===== src/rtl/serial_add_sequencer.sv =====
// Digit-serial WIDTH-bit adder: one 2-bit adder slice driven LSB digit first,
// with the slice carry fed back through a flip-flop between digits.

module two_bit_adder (
    input  logic [1:0] a,
    input  logic [1:0] b,
    input  logic       cin,
    output logic [1:0] s,
    output logic       cout
);

    assign {cout, s} = {1'b0, a} + {1'b0, b} + {2'b00, cin};

endmodule

module serial_add_sequencer #(
    parameter int WIDTH = 8
) (
    input  logic             clk,
    input  logic             rst_n,
    input  logic             start,
    input  logic [WIDTH-1:0] op_a,
    input  logic [WIDTH-1:0] op_b,
    input  logic             cin,
    output logic             busy,
    output logic             done,
    output logic [WIDTH-1:0] sum,
    output logic             cout
);

    localparam int N  = WIDTH / 2;
    localparam int CW = (N > 1) ? $clog2(N) : 1;
    localparam logic [CW-1:0] LAST = CW'(N - 1);

    typedef enum logic [1:0] {
        IDLE = 2'd0,
        RUN  = 2'd1,
        DONE = 2'd2
    } state_t;

    state_t state;
    state_t state_nxt;

    logic [WIDTH-1:0] a_sh;
    logic [WIDTH-1:0] b_sh;
    logic             carry;
    logic [CW-1:0]    cnt;

    logic             accept;
    logic             step;
    logic             last;

    logic [1:0]       slice_s;
    logic             slice_cout;
    logic [WIDTH-1:0] sum_nxt;

    two_bit_adder u_slice (
        .a    (a_sh[1:0]),
        .b    (b_sh[1:0]),
        .cin  (carry),
        .s    (slice_s),
        .cout (slice_cout)
    );

    // New digit enters at the top; after N steps digit 0 sits in sum[1:0].
    generate
        if (WIDTH == 2) begin : g_narrow
            assign sum_nxt = slice_s;
        end else begin : g_wide
            assign sum_nxt = {slice_s, sum[WIDTH-1:2]};
        end
    endgenerate

    always_ff @(posedge clk or negedge rst_n) begin
        if (!rst_n) begin
            state <= IDLE;
        end else begin
            state <= state_nxt;
        end
    end

    always_comb begin
        state_nxt = state;
        unique case (state)
            IDLE: begin
                if (start) state_nxt = RUN;
            end
            RUN: begin
                if (cnt == LAST) state_nxt = DONE;
            end
            DONE: begin
                state_nxt = start ? RUN : IDLE;
            end
            default: state_nxt = IDLE;
        endcase
    end

    always_comb begin
        accept = start && (state == IDLE || state == DONE);
        step   = (state == RUN);
        last   = step && (cnt == LAST);
        busy   = (state == RUN);
        done   = (state == DONE);
    end

    always_ff @(posedge clk or negedge rst_n) begin
        if (!rst_n) begin
            a_sh  <= '0;
            b_sh  <= '0;
            carry <= 1'b0;
            cnt   <= '0;
            sum   <= '0;
            cout  <= 1'b0;
        end else if (accept) begin
            a_sh  <= op_a;
            b_sh  <= op_b;
            carry <= cin;
            cnt   <= '0;
            cout  <= 1'b0;
        end else if (step) begin
            a_sh  <= a_sh >> 2;
            b_sh  <= b_sh >> 2;
            carry <= slice_cout;
            cnt   <= cnt + 1'b1;
            sum   <= sum_nxt;
            if (last) cout <= slice_cout;
        end
    end

endmodule

===== config.mk =====
export PLATFORM = ihp-sg13g2
export DESIGN_NAME = serial_add_sequencer
export DESIGN_NICKNAME = d
export VERILOG_FILES = /design/src/rtl/serial_add_sequencer.sv
export SDC_FILE = /design/constraint.sdc
export NUM_CORES = 1
export LEC_CHECK = 0
export ABC_AREA = 1
export BUFFER_PORTS_ARGS = -buffer_cell sg13g2_buf_2
export CAP_MARGIN = 10
export CORE_ASPECT_RATIO = 1.5
export CORE_UTILIZATION = 35
export CTS_CLUSTER_DIAMETER = 150
export DETAILED_ROUTE_END_ITERATION = 12
export PLACE_DENSITY = 0.6
export SETUP_SLACK_MARGIN = 0.3
export SYNTH_ARGS = -nofsm -noshare
export SYNTH_HDL_FRONTEND = slang
export SYNTH_HIERARCHICAL = 1
export SYNTH_SLANG_ARGS = --single-unit

===== constraint.sdc =====
create_clock -name clk -period 1.49 [get_ports clk]
set_input_delay 0.0745 -clock clk [delete_from_list [all_inputs] [get_ports clk]]
set_output_delay 0.0745 -clock clk [all_outputs]
set_load 0.01 [all_outputs]

===== ihp-sg13g2_excerpts/config.mk =====
# From ihp-sg13g2/config.mk (excerpt)
# A value set with ?= is a default, which the design's own settings replace.
export DONT_USE_CELLS += \
sg13g2_lgcp_1 \
sg13g2_sighold \
sg13g2_slgcp_1 \
sg13g2_dfrbp_2
export IO_PLACER_V ?= Metal2
export IO_PLACER_H ?= Metal3
export CORE_MARGIN ?= 17.5
export PLACE_DENSITY ?= 0.65
export MIN_ROUTING_LAYER    ?= Metal2
export MAX_ROUTING_LAYER    ?= Metal5

===== ihp-sg13g2_excerpts/tech.lef =====
# From ihp-sg13g2/lef/sg13g2_tech.lef (excerpt)
LAYER Metal2
  TYPE ROUTING ;
  DIRECTION VERTICAL ;
  PITCH 0.48 ;
  WIDTH 0.20 ;
END Metal2
LAYER Metal3
  TYPE ROUTING ;
  DIRECTION HORIZONTAL ;
  PITCH 0.42 ;
  WIDTH 0.20 ;
END Metal3
LAYER Metal4
  TYPE ROUTING ;
  DIRECTION VERTICAL ;
  PITCH 0.48 ;
  WIDTH 0.20 ;
END Metal4
LAYER Metal5
  TYPE ROUTING ;
  DIRECTION HORIZONTAL ;
  PITCH 0.42 ;
  WIDTH 0.20 ;
END Metal5
# From ihp-sg13g2/lef/sg13g2_stdcell.lef (excerpt)
SITE CoreSite
  CLASS CORE ;
  SIZE 0.48 BY 3.78 ;
END CoreSite

===== ihp-sg13g2_excerpts/setRC.tcl =====
# From ihp-sg13g2/setRC.tcl (excerpt)
# kohm/um and pF/um, for estimates until the routed wires are extracted.
set_layer_rc -layer Metal2 -resistance 2.53519E-03 -capacitance 1.69121E-04
set_layer_rc -layer Metal3 -resistance 1.54329E-03 -capacitance 1.82832E-04
set_layer_rc -layer Metal4 -resistance 6.31424E-04 -capacitance 1.66454E-04
set_layer_rc -layer Metal5 -resistance 6.84051E-04 -capacitance 8.57431E-05
set_wire_rc -signal -resistance 2.07259E-03 -capacitance 1.73072E-04
set_wire_rc -clock -resistance 2.48603E-03 -capacitance 1.44812E-04

===== ihp-sg13g2_excerpts/cells.lib =====
/* Excerpt of the cell library that the flow read, with its values unchanged. Cells: for some kinds
   of gate, the type with the most instances after synthesis (run 1). It also covers part of the
   worst setup path after synthesis (run 1). Delay tables are given for some arcs of that path. The
   other tables are samples, cut to their first index points. Everything else is left out. */
/* ihp-sg13g2/lib/sg13g2_stdcell_typ_1p20V_25C.lib */
library (sg13g2_stdcell_typ_1p20V_25C) {
  delay_model : table_lookup;
  capacitive_load_unit (1,pf);
  leakage_power_unit : "1pW";
  time_unit : "1ns";
  voltage_unit : "1V";
  nom_temperature : 25;
  nom_voltage : 1.2;
  operating_conditions (sg13g2_stdcell_typ_1p20V_25C) {
    process : 1;
    temperature : 25;
    voltage : 1.2;
  }
  power_lut_template (POWER_7x7ds1) {
    variable_1 : input_transition_time;
    variable_2 : total_output_net_capacitance;
  }
  lu_table_template (TIMING_DELAY_7x7ds1) {
    variable_1 : input_net_transition;
    variable_2 : total_output_net_capacitance;
  }
  power_lut_template (passive_POWER_7x1ds1) {
    variable_1 : input_transition_time;
  }
  cell (sg13g2_dfrbpq_1) {
    area : 48.9888;
    cell_leakage_power : 510.516;
    pin (Q) {
      direction : "output";
      function : "IQ";
      max_capacitance : 0.3;
    }
    pin (CLK) {
      direction : "input";
      capacitance : 0.00276968;
      rise_capacitance : 0.00296935;
      fall_capacitance : 0.00253673;
      internal_power () {
        rise_power (passive_POWER_7x1ds1) {
          index_1 ("0.0186, 0.0966, 0.174");
          values ( \
            "0.0110468, 0.0106605, 0.0106869" \
          );
        }
      }
    }
    pin (D) {
      direction : "input";
      capacitance : 0.00141962;
      rise_capacitance : 0.00140953;
      fall_capacitance : 0.00142972;
    }
    pin (RESET_B) {
      direction : "input";
      capacitance : 0.00508666;
      rise_capacitance : 0.00509659;
      fall_capacitance : 0.00507838;
    }
    ff (IQ,IQN) {
      clear : "RESET_B'";
      clocked_on : "CLK";
      next_state : "D";
    }
  }
  cell (sg13g2_inv_1) {
    area : 5.4432;
    cell_leakage_power : 63.0032;
    pin (Y) {
      direction : "output";
      function : "!(A)";
      max_capacitance : 0.3;
    }
    pin (A) {
      direction : "input";
      capacitance : 0.00286745;
      rise_capacitance : 0.0029192;
      fall_capacitance : 0.00281571;
    }
  }
  cell (sg13g2_inv_4) {
    area : 10.8864;
    pin (Y) {
      direction : "output";
      function : "!(A)";
      max_capacitance : 1.2;
      timing () {
        related_pin : "A";
        timing_sense : negative_unate;
        timing_type : combinational;
        cell_rise (TIMING_DELAY_7x7ds1) {
          index_1 ("0.0186, 0.0966, 0.174, 0.3294, 0.6408, 1.263, 2.5074");
          index_2 ("0.001, 0.0936, 0.156, 0.2592, 0.432, 0.72, 1.2");
          values ( \
            "0.01671, 0.0844096, 0.127816, 0.19952, 0.319393, 0.519524, 0.852236", \
            "0.031066, 0.126824, 0.17191, 0.243966, 0.363921, 0.563875, 0.897199", \
            "0.0379709, 0.16034, 0.210845, 0.285806, 0.406411, 0.6062, 0.939507", \
            "0.0459545, 0.212193, 0.275806, 0.363018, 0.491678, 0.694287, 1.02737", \
            "0.0547583, 0.287164, 0.373185, 0.487323, 0.642389, 0.864387, 1.20605", \
            "0.0626853, 0.384039, 0.507319, 0.662527, 0.868879, 1.14411, 1.53181", \
            "0.0663318, 0.503964, 0.678712, 0.903827, 1.19042, 1.56368, 2.05668" \
          );
        }
      }
    }
    pin (A) {
      direction : "input";
      capacitance : 0.0112211;
      rise_capacitance : 0.0114223;
      fall_capacitance : 0.0110198;
    }
  }
  cell (sg13g2_nand2_1) {
    area : 7.2576;
    cell_leakage_power : 81.2456;
    pin (Y) {
      direction : "output";
      function : "!(A*B)";
      max_capacitance : 0.3;
      timing () {
        related_pin : "B";
        timing_sense : negative_unate;
        timing_type : combinational;
        cell_rise (TIMING_DELAY_7x7ds1) {
          index_1 ("0.0186, 0.0966, 0.174, 0.3294, 0.6408, 1.263, 2.5074");
          index_2 ("0.001, 0.0234, 0.039, 0.0648, 0.108, 0.18, 0.3");
          values ( \
            "0.0264791, 0.090237, 0.133536, 0.204924, 0.324401, 0.523744, 0.855106", \
            "0.0522366, 0.133473, 0.178013, 0.249646, 0.36911, 0.568743, 0.899858", \
            "0.0659379, 0.1681, 0.217453, 0.29175, 0.411651, 0.610547, 0.942475", \
            "0.0840519, 0.222351, 0.284003, 0.369849, 0.497313, 0.699015, 1.03054", \
            "0.106256, 0.301444, 0.384298, 0.495999, 0.649235, 0.869541, 1.20945", \
            "0.131124, 0.403961, 0.522651, 0.673976, 0.877915, 1.15026, 1.53505", \
            "0.154918, 0.530652, 0.699457, 0.919187, 1.20134, 1.57142, 2.06205" \
          );
        }
      }
      internal_power () {
        related_pin : "B";
        rise_power (POWER_7x7ds1) {
          index_1 ("0.0186, 0.0966, 0.174");
          index_2 ("0.001, 0.0234");
          values ( \
            "0.00191815, 0.00206323", \
            "0.00176814, 0.00192937", \
            "0.00188254, 0.00186873" \
          );
        }
      }
    }
    pin (A) {
      direction : "input";
      capacitance : 0.00288593;
      rise_capacitance : 0.00292764;
      fall_capacitance : 0.00284422;
    }
    pin (B) {
      direction : "input";
      capacitance : 0.00297812;
      rise_capacitance : 0.00309603;
      fall_capacitance : 0.0028602;
    }
  }
}

-- After elaboration in Yosys (flattened, before gate mapping)
Cells that the tools add are included.
- input port bits: 20
- output and inout bits: 11
- bits in registers: 30
- word-level logic and storage cells: 40
- bitwise gates (word level): 1
- reductions and logical operators: 9
- equal/unequal tests: 5
- add/sub/neg operators: 3
- mux-type cells: 15
- operator list (cell ; count):
    8-bit two-way mux ; 4
    2-bit two-way mux ; 4
    1-bit two-way mux ; 6
    2-bit case mux with 3 select lines ; 1
    2-bit AND reduction ; 3
    2-bit equality test (second input constant) ; 2
    2-bit nonzero test ; 2
    2-bit by 2-bit adder with 3-bit output ; 1
    3-bit by 1-bit adder with 3-bit output ; 1
    2-bit by 1-bit adder with 2-bit output (second input constant) ; 1
    2-bit by 1-bit equality test with 1-bit output (second input constant) ; 1
    1-bit logical AND ; 2
    2-bit zero test ; 1
    2-bit by 1-bit inequality test with 1-bit output (second input constant) ; 1
    2-bit inequality test (second input constant) ; 1
    1-bit logical OR ; 1
    1-bit inverter ; 1

-- Logic depth before layout (Yosys ltp)
Gate-level depths: netlist (run 1).
- depth after elaboration: 5
- depth in mapped cells: 7

-- Cells and area by module
Netlist (run 1), hierarchy kept.
- by module, submodules not included (module ; cells each ; area each (um2) ; times used):
    serial_add_sequencer ; 159 ; 2576.4 ; 1
    two_bit_adder ; 17 ; 139.7 ; 1

-- Worst setup path after synthesis (run 1)
Ideal clock, no wire load.
- path type: reg-to-reg
- start: reg state[0]
- end: reg a_sh[1]
- arrival: 709 ps
- clock period less this slack: 825 ps
- path slack: 665 ps
- path buffers: 1
- stages on the path, launching flop included: 8
- path through: dfrbpq_1 > inv_8 > nand2_2 > nand2_2 > inv_4 > buf_8 > nand2_2 > nand2_1
- cells in the longest elaborated chain, start to end: 4
- elaborated cells on any way between the ends: 7
- those cells by class: eq/ne (2); mux (1); reduce/logical (4)
- ends and longest elaborated chain (item ; RTL line ; text):
    start: declaration ; 41 ; state_t state;
    start signal: assignment ; 78 ; state <= state_nxt;
    2-bit equality test / 2-bit zero test (equally long branches) ; 99 ; accept = start && (state == IDLE || state == DONE);
    1-bit logical OR ; 99 ;
    1-bit logical AND ; 99 ;
    8-bit two-way mux / 2-bit nonzero test (equally long branches) ; n/a ;
    end signal: assignment ; 115 ; a_sh <= op_a;
    end signal: assignment ; 121 ; a_sh <= a_sh >> 2;
    end: declaration ; 44 ; logic [WIDTH-1:0] a_sh;
Parallel ways exist; a longest one is shown, timed or not.
A chain may end at the register's enable or synchronous reset.

-- Final worst setup path (run 1)
- start: reg state[0]
- end: reg b_sh[1]
- cells in the longest elaborated chain, start to end: 4
- elaborated cells on any way between the ends: 7
- those cells by class: eq/ne (2); mux (1); reduce/logical (4)
- ends and longest elaborated chain (item ; RTL line ; text):
    2-bit equality test / 2-bit zero test (equally long branches) ; 99 ;
    1-bit logical OR ; 99 ;
    1-bit logical AND ; 99 ;
    8-bit two-way mux / 2-bit nonzero test (equally long branches) ; n/a ;
    end signal: assignment ; 116 ; b_sh <= op_b;
    end signal: assignment ; 122 ; b_sh <= b_sh >> 2;
    end: declaration ; 45 ; logic [WIDTH-1:0] b_sh;
Parallel ways exist; a longest one is shown, timed or not.

-- Cells and area after synthesis (run 1), for the excerpt's cell types
- instances and area (cell type ; count ; total area (um2)):
    nand2_1 ; 60 ; 435.5
    dfrbpq_1 ; 30 ; 1469.7
    inv_1 ; 15 ; 81.6
    inv_4 ; 1 ; 10.9
    other types (16) ; 70 ; 718.5
    total ; 176 ; 2716.2

-- Worst setup path after synthesis (run 1), arc by arc
Ideal clock, no wire load.
- path type: reg-to-reg
- launch clock arrival: 0.0000 ns
- arcs (cell type ; timing arc ; edges ; slew at the input (ns) ; fanout ; load capacitance (pF) ; arc delay (ns) ; output arrival (ns)):
    dfrbpq_1 ; CLK -> Q ; rise -> rise ; 0.0000 ; 7 ; 0.0442 ; 0.2703 ; 0.2703
    inv_8 ; A -> Y ; rise -> fall ; 0.1865 ; 7 ; 0.0226 ; 0.0530 ; 0.3233
    nand2_2 ; A -> Y ; fall -> rise ; 0.0394 ; 9 ; 0.0320 ; 0.0745 ; 0.3978
    nand2_2 ; B -> Y ; rise -> fall ; 0.0766 ; 4 ; 0.0252 ; 0.1089 ; 0.5067
    inv_4 ; A -> Y ; fall -> rise ; 0.0891 ; 4 ; 0.0175 ; 0.0463 ; 0.5530
    buf_8 ; A -> X ; rise -> rise ; 0.0375 ; 10 ; 0.0568 ; 0.0870 ; 0.6400
    nand2_2 ; A -> Y ; rise -> fall ; 0.0421 ; 1 ; 0.0029 ; 0.0384 ; 0.6784
    nand2_1 ; B -> Y ; fall -> rise ; 0.0268 ; 1 ; 0.0014 ; 0.0304 ; 0.7088
- arrival: 0.7088 ns
- required time: 1.3738 ns
- path slack: 0.6650 ns

==> results_dict.tcl, run 1 <==
set metrics [dict create \
    dr.pass1.iters 4 \
    synthTopCellsByCount "nand2_1 (60), dfrbpq_1 (30), inv_1 (15)" \
    drive_above_1_share_pct 26.5 \
    cts.sinks 30 \
    syn_avg_cell_area_um2 15.4 \
    avgRoutedWirePerCell_um 21.0 \
    yosysUniqueCellTypes 20 \
    yosysSeqAreaShare_pct 54.1 \
    drv_fanout 0 \
    synth_top_area_cell "dfrbpq_1" \
    worstPathCellList "inv_8 -> nand2_2 -> nand2_2 -> inv_4 -> buf_1 -> nand2_1 -> nand2_1" \
    clk_path_buf_depth 2 \
    setup_viol 0 \
    yosysMostFrequentCell "nand2_1" \
    peakVddDrop_v 0.0199 \
    antenna_cells 0 \
    cellLeakagePower_nw 289 \
    setup_tns_ns 0 \
    drc 0 \
    first_iter_violations 54 \
    start_kind "flop" \
    nWellTaps 0 \
    grt_pass1_vias 1215 \
    cp_slowest_cell "dfrbpq_1" \
    endpoint_kind "flop" \
    worstMarginPinSlew_ns 0.223 \
    ys.flop_type "dfrbpq_1" \
    path_max_fanout 8 \
    drt_wl_total_mm 4.68 \
    drv_cap 0 \
    io_pins 31 \
    dp.cells 211 \
    nets 243 \
    rows 28 \
    clkTransAtPathRegs_ns 0.04 \
    die_w_um 107 \
    place.gp.congestion 0.496 \
    slew_violations 0 \
    worst_path_largest_cell_delay_ns 0.31 \
    portBuffers 30 \
    relSlewSlack_pct 91.1 \
    fmax_ghz 0.922 \
    ys_ff_latch 30 \
    grt_use_total_pct 4.74 \
    vias 1146 \
    cts_buffers 9 \
    path_delay_family "buffers and inverters" \
    postSynthCellCount 176 \
    synth_top_area_share_pct 54.1 \
    start_util_pct 35.9 \
    grt_max_degree 9 \
    die_h_um 143 \
    rsz0062_at_grt "true" \
    hp-class "in -> reg" \
    die-area_um2 15300 \
    antenna_found_initial 0 \
    grt-ovfl-total 0 \
    dp_hpwl_mm 3.69 \
    cp.arrival_ns 1.19 \
    fin_crit_sh_pct 72.8 \
    hold_viol_final 0 \
    finClkSkew_ns 0.00377 \
    ant_nets 0 \
    worstPathRequired_ns 1.60 \
    synth_fp_nets 196 \
    critical_path_class "reg -> reg" \
    h-tree-depth 3 \
    vias_per_cell 5.14 \
    grt_pass1_wl_mm 7.39 \
    final_cell_area_um2 3140 \
    worst-path-buf-inv 3 \
    synth_area_um2 2720 \
    cts_tree "built" \
    yosysWarningCount 4 \
    placed_cell_area_um2 2980 \
    period_minus_slack_ns 1.08 \
    postCtsSetupRepairBufs 0 \
    clk_latency_ns 0.22 \
    status "completed" \
    synth_area_leaders "dfrbpq_1 (54%), nand2_1 (16%), nand2_2 (5.2%)" \
    core-area_um2 7570 \
    area_delta_synth_final_pct 15.8 \
    cts_root_buf "buf_4" \
    stdcell_count 223 \
    powerDensity_nw_per_um2 1000 \
]
-- power breakdown --
part / switching (mW) / total, mW / internal [mW]
Combinational: 0.568 / 0.969 / 0.401
Sequential: 0.170 / 1.77 / 1.60
Clock: 0.191 / 0.415 / 0.224
-- flip-flops by register name (all words and copies together) (netlist names) --
signal / cells
cnt: 2
state: 2
cout: 1
a_sh: 8
carry: 1
sum: 8
b_sh: 8
-- cell type report --
class,count,area [um2]
Multi-Input combinational cell,122,1050
Clock buffer,9,131
Timing Repair Buffer,41,363
Sequential cell,30,1470
Inverter,19,125
Clock inverter,2,10.9
Fill cell,493,4430
-- routing by layer --
layer / vias to the layer above / track usage [%] / routed length (um)
Metal1: 663 / - / -
Metal3: 4 / 7.09 / 2000
Metal5: - / 0 / 0
Metal2: 479 / 12.5 / 2660
Metal4: 0 / 0 / 18
-- stage by stage --
stage	util (%)	hold WS (ns)	total power [mW]	setup WS, ns
finish	41.5	0.0122	3.16	0.406
CTS	41.3	0.00493	3.19	0.343
detailed placement	39.4	0.244	2.77	0.367
global placement	39.4	0.240	2.75	0.408
floorplan	-	0.172	2.52	0.665
global route	41.5	0.0000165	3.39	0.300
-- path summary, 6_finish.rpt --
check | start | slack, ns | cells past startpoint | endpoint
max in group asynchronous | rst_n | 0.99 | 3 | sum[1]
min in group asynchronous | rst_n | 0.09 | 1 | cnt[0]
setup / recovery | state[0] | 0.41 | 7 | b_sh[1]
hold / removal | op_a[7] | 0.01 | 3 | a_sh[7]
setup reg to reg | state[0] | 0.41 | 7 | b_sh[1]
hold reg to reg | b_sh[5] | 0.29 | 2 | b_sh[5]
-- worst register-to-register path, stage delays in order (launching register included) --
cell      delay [ns]
dfrbpq_1        0.31
inv_8           0.06
nand2_2         0.06
nand2_2         0.12
inv_4           0.07
buf_1           0.21
nand2_1         0.09
nand2_1         0.05
-- logic make-up after synthesis --
logic type,after synthesis,share of synthesized area (%)
AO/OA/AOI/OAI,19,6.35
XOR/XNOR,2,1.07
buffers and inverters,24,7.55
flip-flops,30,54.1
multiplexers,2,1.34
AND/OR/NAND/NOR,99,29.6
-- placed cells by master, fill, tap and decap left out, drive strengths merged --
master       instances
a21oi                6
dfrbpq              30
dlygate4sd3          1
xor2                 1
nand2               73
o21ai               13
nand2b               3
nor2                 7
mux2                 2
inv                 21
nor2b                5
buf                 49
xnor2                1
nand3               11
-- what timing repair did --
item	in CTS	in global routing
resized for setup	0	1
setup endpoints to repair	0	4
hold endpoints to repair	0	1
hold buffers	0	1
Note: power is estimated with default switching activity, not from simulation.
==> run 2, diff against run 1 <==
--- a/config.mk
+++ b/config.mk
@@ -12,7 +12,7 @@
 export CORE_UTILIZATION = 35
 export CTS_CLUSTER_DIAMETER = 150
 export DETAILED_ROUTE_END_ITERATION = 12
-export PLACE_DENSITY = 0.6
+export PLACE_DENSITY = 0.62
 export SETUP_SLACK_MARGIN = 0.3
 export SYNTH_ARGS = -nofsm -noshare
 export SYNTH_HDL_FRONTEND = slang
==> constraint.sdc (replaced) <==
create_clock -name clk -period 0.9 [get_ports clk]
set_input_delay 0.045 -clock clk [delete_from_list [all_inputs] [get_ports clk]]
set_output_delay 0.045 -clock clk [all_outputs]
set_load 0.01 [all_outputs]
==> run 2 against run 1 <==
Net effect: final cell count increased by 15%; sequential cell count unchanged; via count increased by 12%; wire length increased by 13%; worst hold slack improved by 0.013 ns; global-route usage increased by 0.19 points; non-clock buffer count increased by 31; sequential power increased by 67%; setup slack got worse by 0.35 ns; clock skew increased by 0.00083 ns; register-to-register slack got worse by 0.35 ns.
==> results_dict.tcl, run 2 (synthesis results as in run 1) <==
set metrics [dict create \
    cts_buffers 9 \
    period_minus_slack_ns 0.844 \
    intPower_mw 4.69 \
    cellLeakagePower_nw 263 \
    ant_nets 0 \
    layout_common_cells "nand2_1 (45), buf_2 (32), nand2_2 (28)" \
    area_delta_synth_final_pct 40.9 \
    slew_violations 0 \
    top_regs "a_sh (8), b_sh (8), sum (8)" \
    clkTransAtPathRegs_ns 0.04 \
    relSlewSlack_pct 94.8 \
    die_w_um 107 \
    setup_viol 0 \
    grt_pass1_vias 1285 \
    metal2Wirelength_mm 3.17 \
    rows 28 \
    fin_crit_sh_pct 93.8 \
    rrSetupSlack_ns 0.06 \
    worstMarginPinSlew_ns 0.132 \
    die-area_um2 15300 \
    drive_above_1_share_pct 42.4 \
    metal3_length_mm 2.07 \
    final_cell_area_um2 3830 \
    core-area_um2 7570 \
    grt_use_total_pct 4.93 \
    power_frac_seq_pct 44.9 \
    h-tree-depth 3 \
    hold_viol_final 0 \
    rsz0062_at_grt "true" \
    nets 274 \
    worstPathRequired_ns 1.01 \
    nWellTaps 0 \
    place.gp.congestion 0.494 \
    grt_pass1_wl_mm 7.91 \
    dr.pass1.iters 4 \
    clk_latency_ns 0.22 \
    final_common_cell "nand2_1" \
    cts.sinks 30 \
    net-switching-power_mw 1.90 \
    crit_path_end "a_sh[0]" \
    clk_path_buf_depth 2 \
    r2r_end "a_sh[0]" \
    drt_wl_total_mm 5.27 \
    die_h_um 143 \
    start_util_pct 35.9 \
    first_iter_violations 65 \
    vias_per_cell 4.99 \
    drc 0 \
    endpoint_kind "flop" \
    clockPowerShare_pct 11.3 \
    dr_wl_metal4_um 31 \
    finClkSkew_ns 0.00460 \
    io_pins 31 \
    critical_path_class "reg -> reg" \
    hp-class "in -> reg" \
    cp-startpoint "state[0]" \
    drv_cap 0 \
    antenna_found_initial 0 \
    fmax_ghz 1.18 \
    powerDensity_nw_per_um2 1720 \
    path_max_fanout 7 \
    setup_tns_ns 0 \
    p_sw_share_pct 28.8 \
    dp_hpwl_mm 3.76 \
    antenna_cells 0 \
    start_kind "flop" \
    power_frac_comb_pct 43.8 \
    cp.arrival_ns 0.95 \
    grt_max_degree 9 \
    drv_fanout 0 \
    placed_cell_area_um2 3060 \
    cts_tree "built" \
    reg2reg_depth 7 \
    peakVddDrop_v 0.0182 \
    status "completed" \
    avgRoutedWirePerCell_um 20.5 \
    cts_root_buf "buf_4" \
    grt-ovfl-total 0 \
    crit-reg2reg-launch "state[0]" \
    vias 1283 \
    portBuffers 30 \
]
==> run 2: cell type report <==
cell class / count / area [um2]
fill: 443 / 3740
sequential: 30 / 1480
multi-input combinational: 122 / 1130
timing repair buffer: 72 / 909
clock buffer: 12 / 152
inverter: 19 / 145
clock inverter: 2 / 10.9
==> run 2: per-layer routing <==
layer / track usage [%] / vias up / share of wire, %
Metal1: - / 729 / -
Metal2: 13.1 / 545 / 60
Metal3: 7.24 / 9 / 39
Metal4: 0 / 0 / 0.59
Metal5: 0 / - / 0
==> run 2: power groups by stage <==
stage	combinational, mW	clock (mW)	sequential, mW
2_1_floorplan	1.36	0	2.94
3_5_place_dp	1.73	0	2.97
4_1_cts	2.35	0.755	2.94
6_report	2.88	0.743	2.96
3_3_place_gp	1.73	0	2.95
5_1_grt	3.13	0.810	3.01
==> run 2: worst max-delay path, stage by stage, from the launching register on <==
cell      delay, ns
dfrbpq_2       0.23
inv_8          0.04
nand2_2        0.07
nand2_2        0.12
inv_4          0.09
buf_8          0.10
nand2_2        0.04
nand2_2        0.04
==> run 2: how the worst min path moves through the flow <==
| stage | end | startpoint | slack (ns) | cells after the start |
|---|---|---|---|---|
| floorplan | a_sh[2] | rst_n | 0.14 | 0 |
| global placement | b_sh[6] | op_b[6] | 0.22 | 3 |
| detailed placement | a_sh[6] | op_a[6] | 0.22 | 3 |
| CTS | a_sh[7] | op_a[7] | 0.002 | 3 |
| global route | carry | cin | 0.009 | 3 |
| finish | carry | cin | 0.03 | 3 |
==> run 2: repair_timing <==
| action | 4_1_cts | 5_1_grt |
|---|---|---|
| endpoints found under the setup margin | 32 | 34 |
| pin swaps | 5 | 7 |
| resized for setup | 29 | 33 |
| setup buffers | 15 | 7 |
| hold buffers | 3 | 1 |
| endpoints found under the hold margin | 3 | 1 |
==> run 2: metrics by stage <==
step	setup WS (ns)	cells	utilization, %	power (mW)	hold WS (ns)
3_3_place_gp	-0.00289	217	40.4	4.68	0.217
6_report	0.0559	257	50.6	6.58	0.0252
2_1_floorplan	0.144	176	-	4.30	0.142
4_1_cts	0.107	249	47.0	6.04	0.00218
3_5_place_dp	0.00574	217	40.4	4.70	0.219
5_1_grt	0.00640	257	50.6	6.95	0.00869
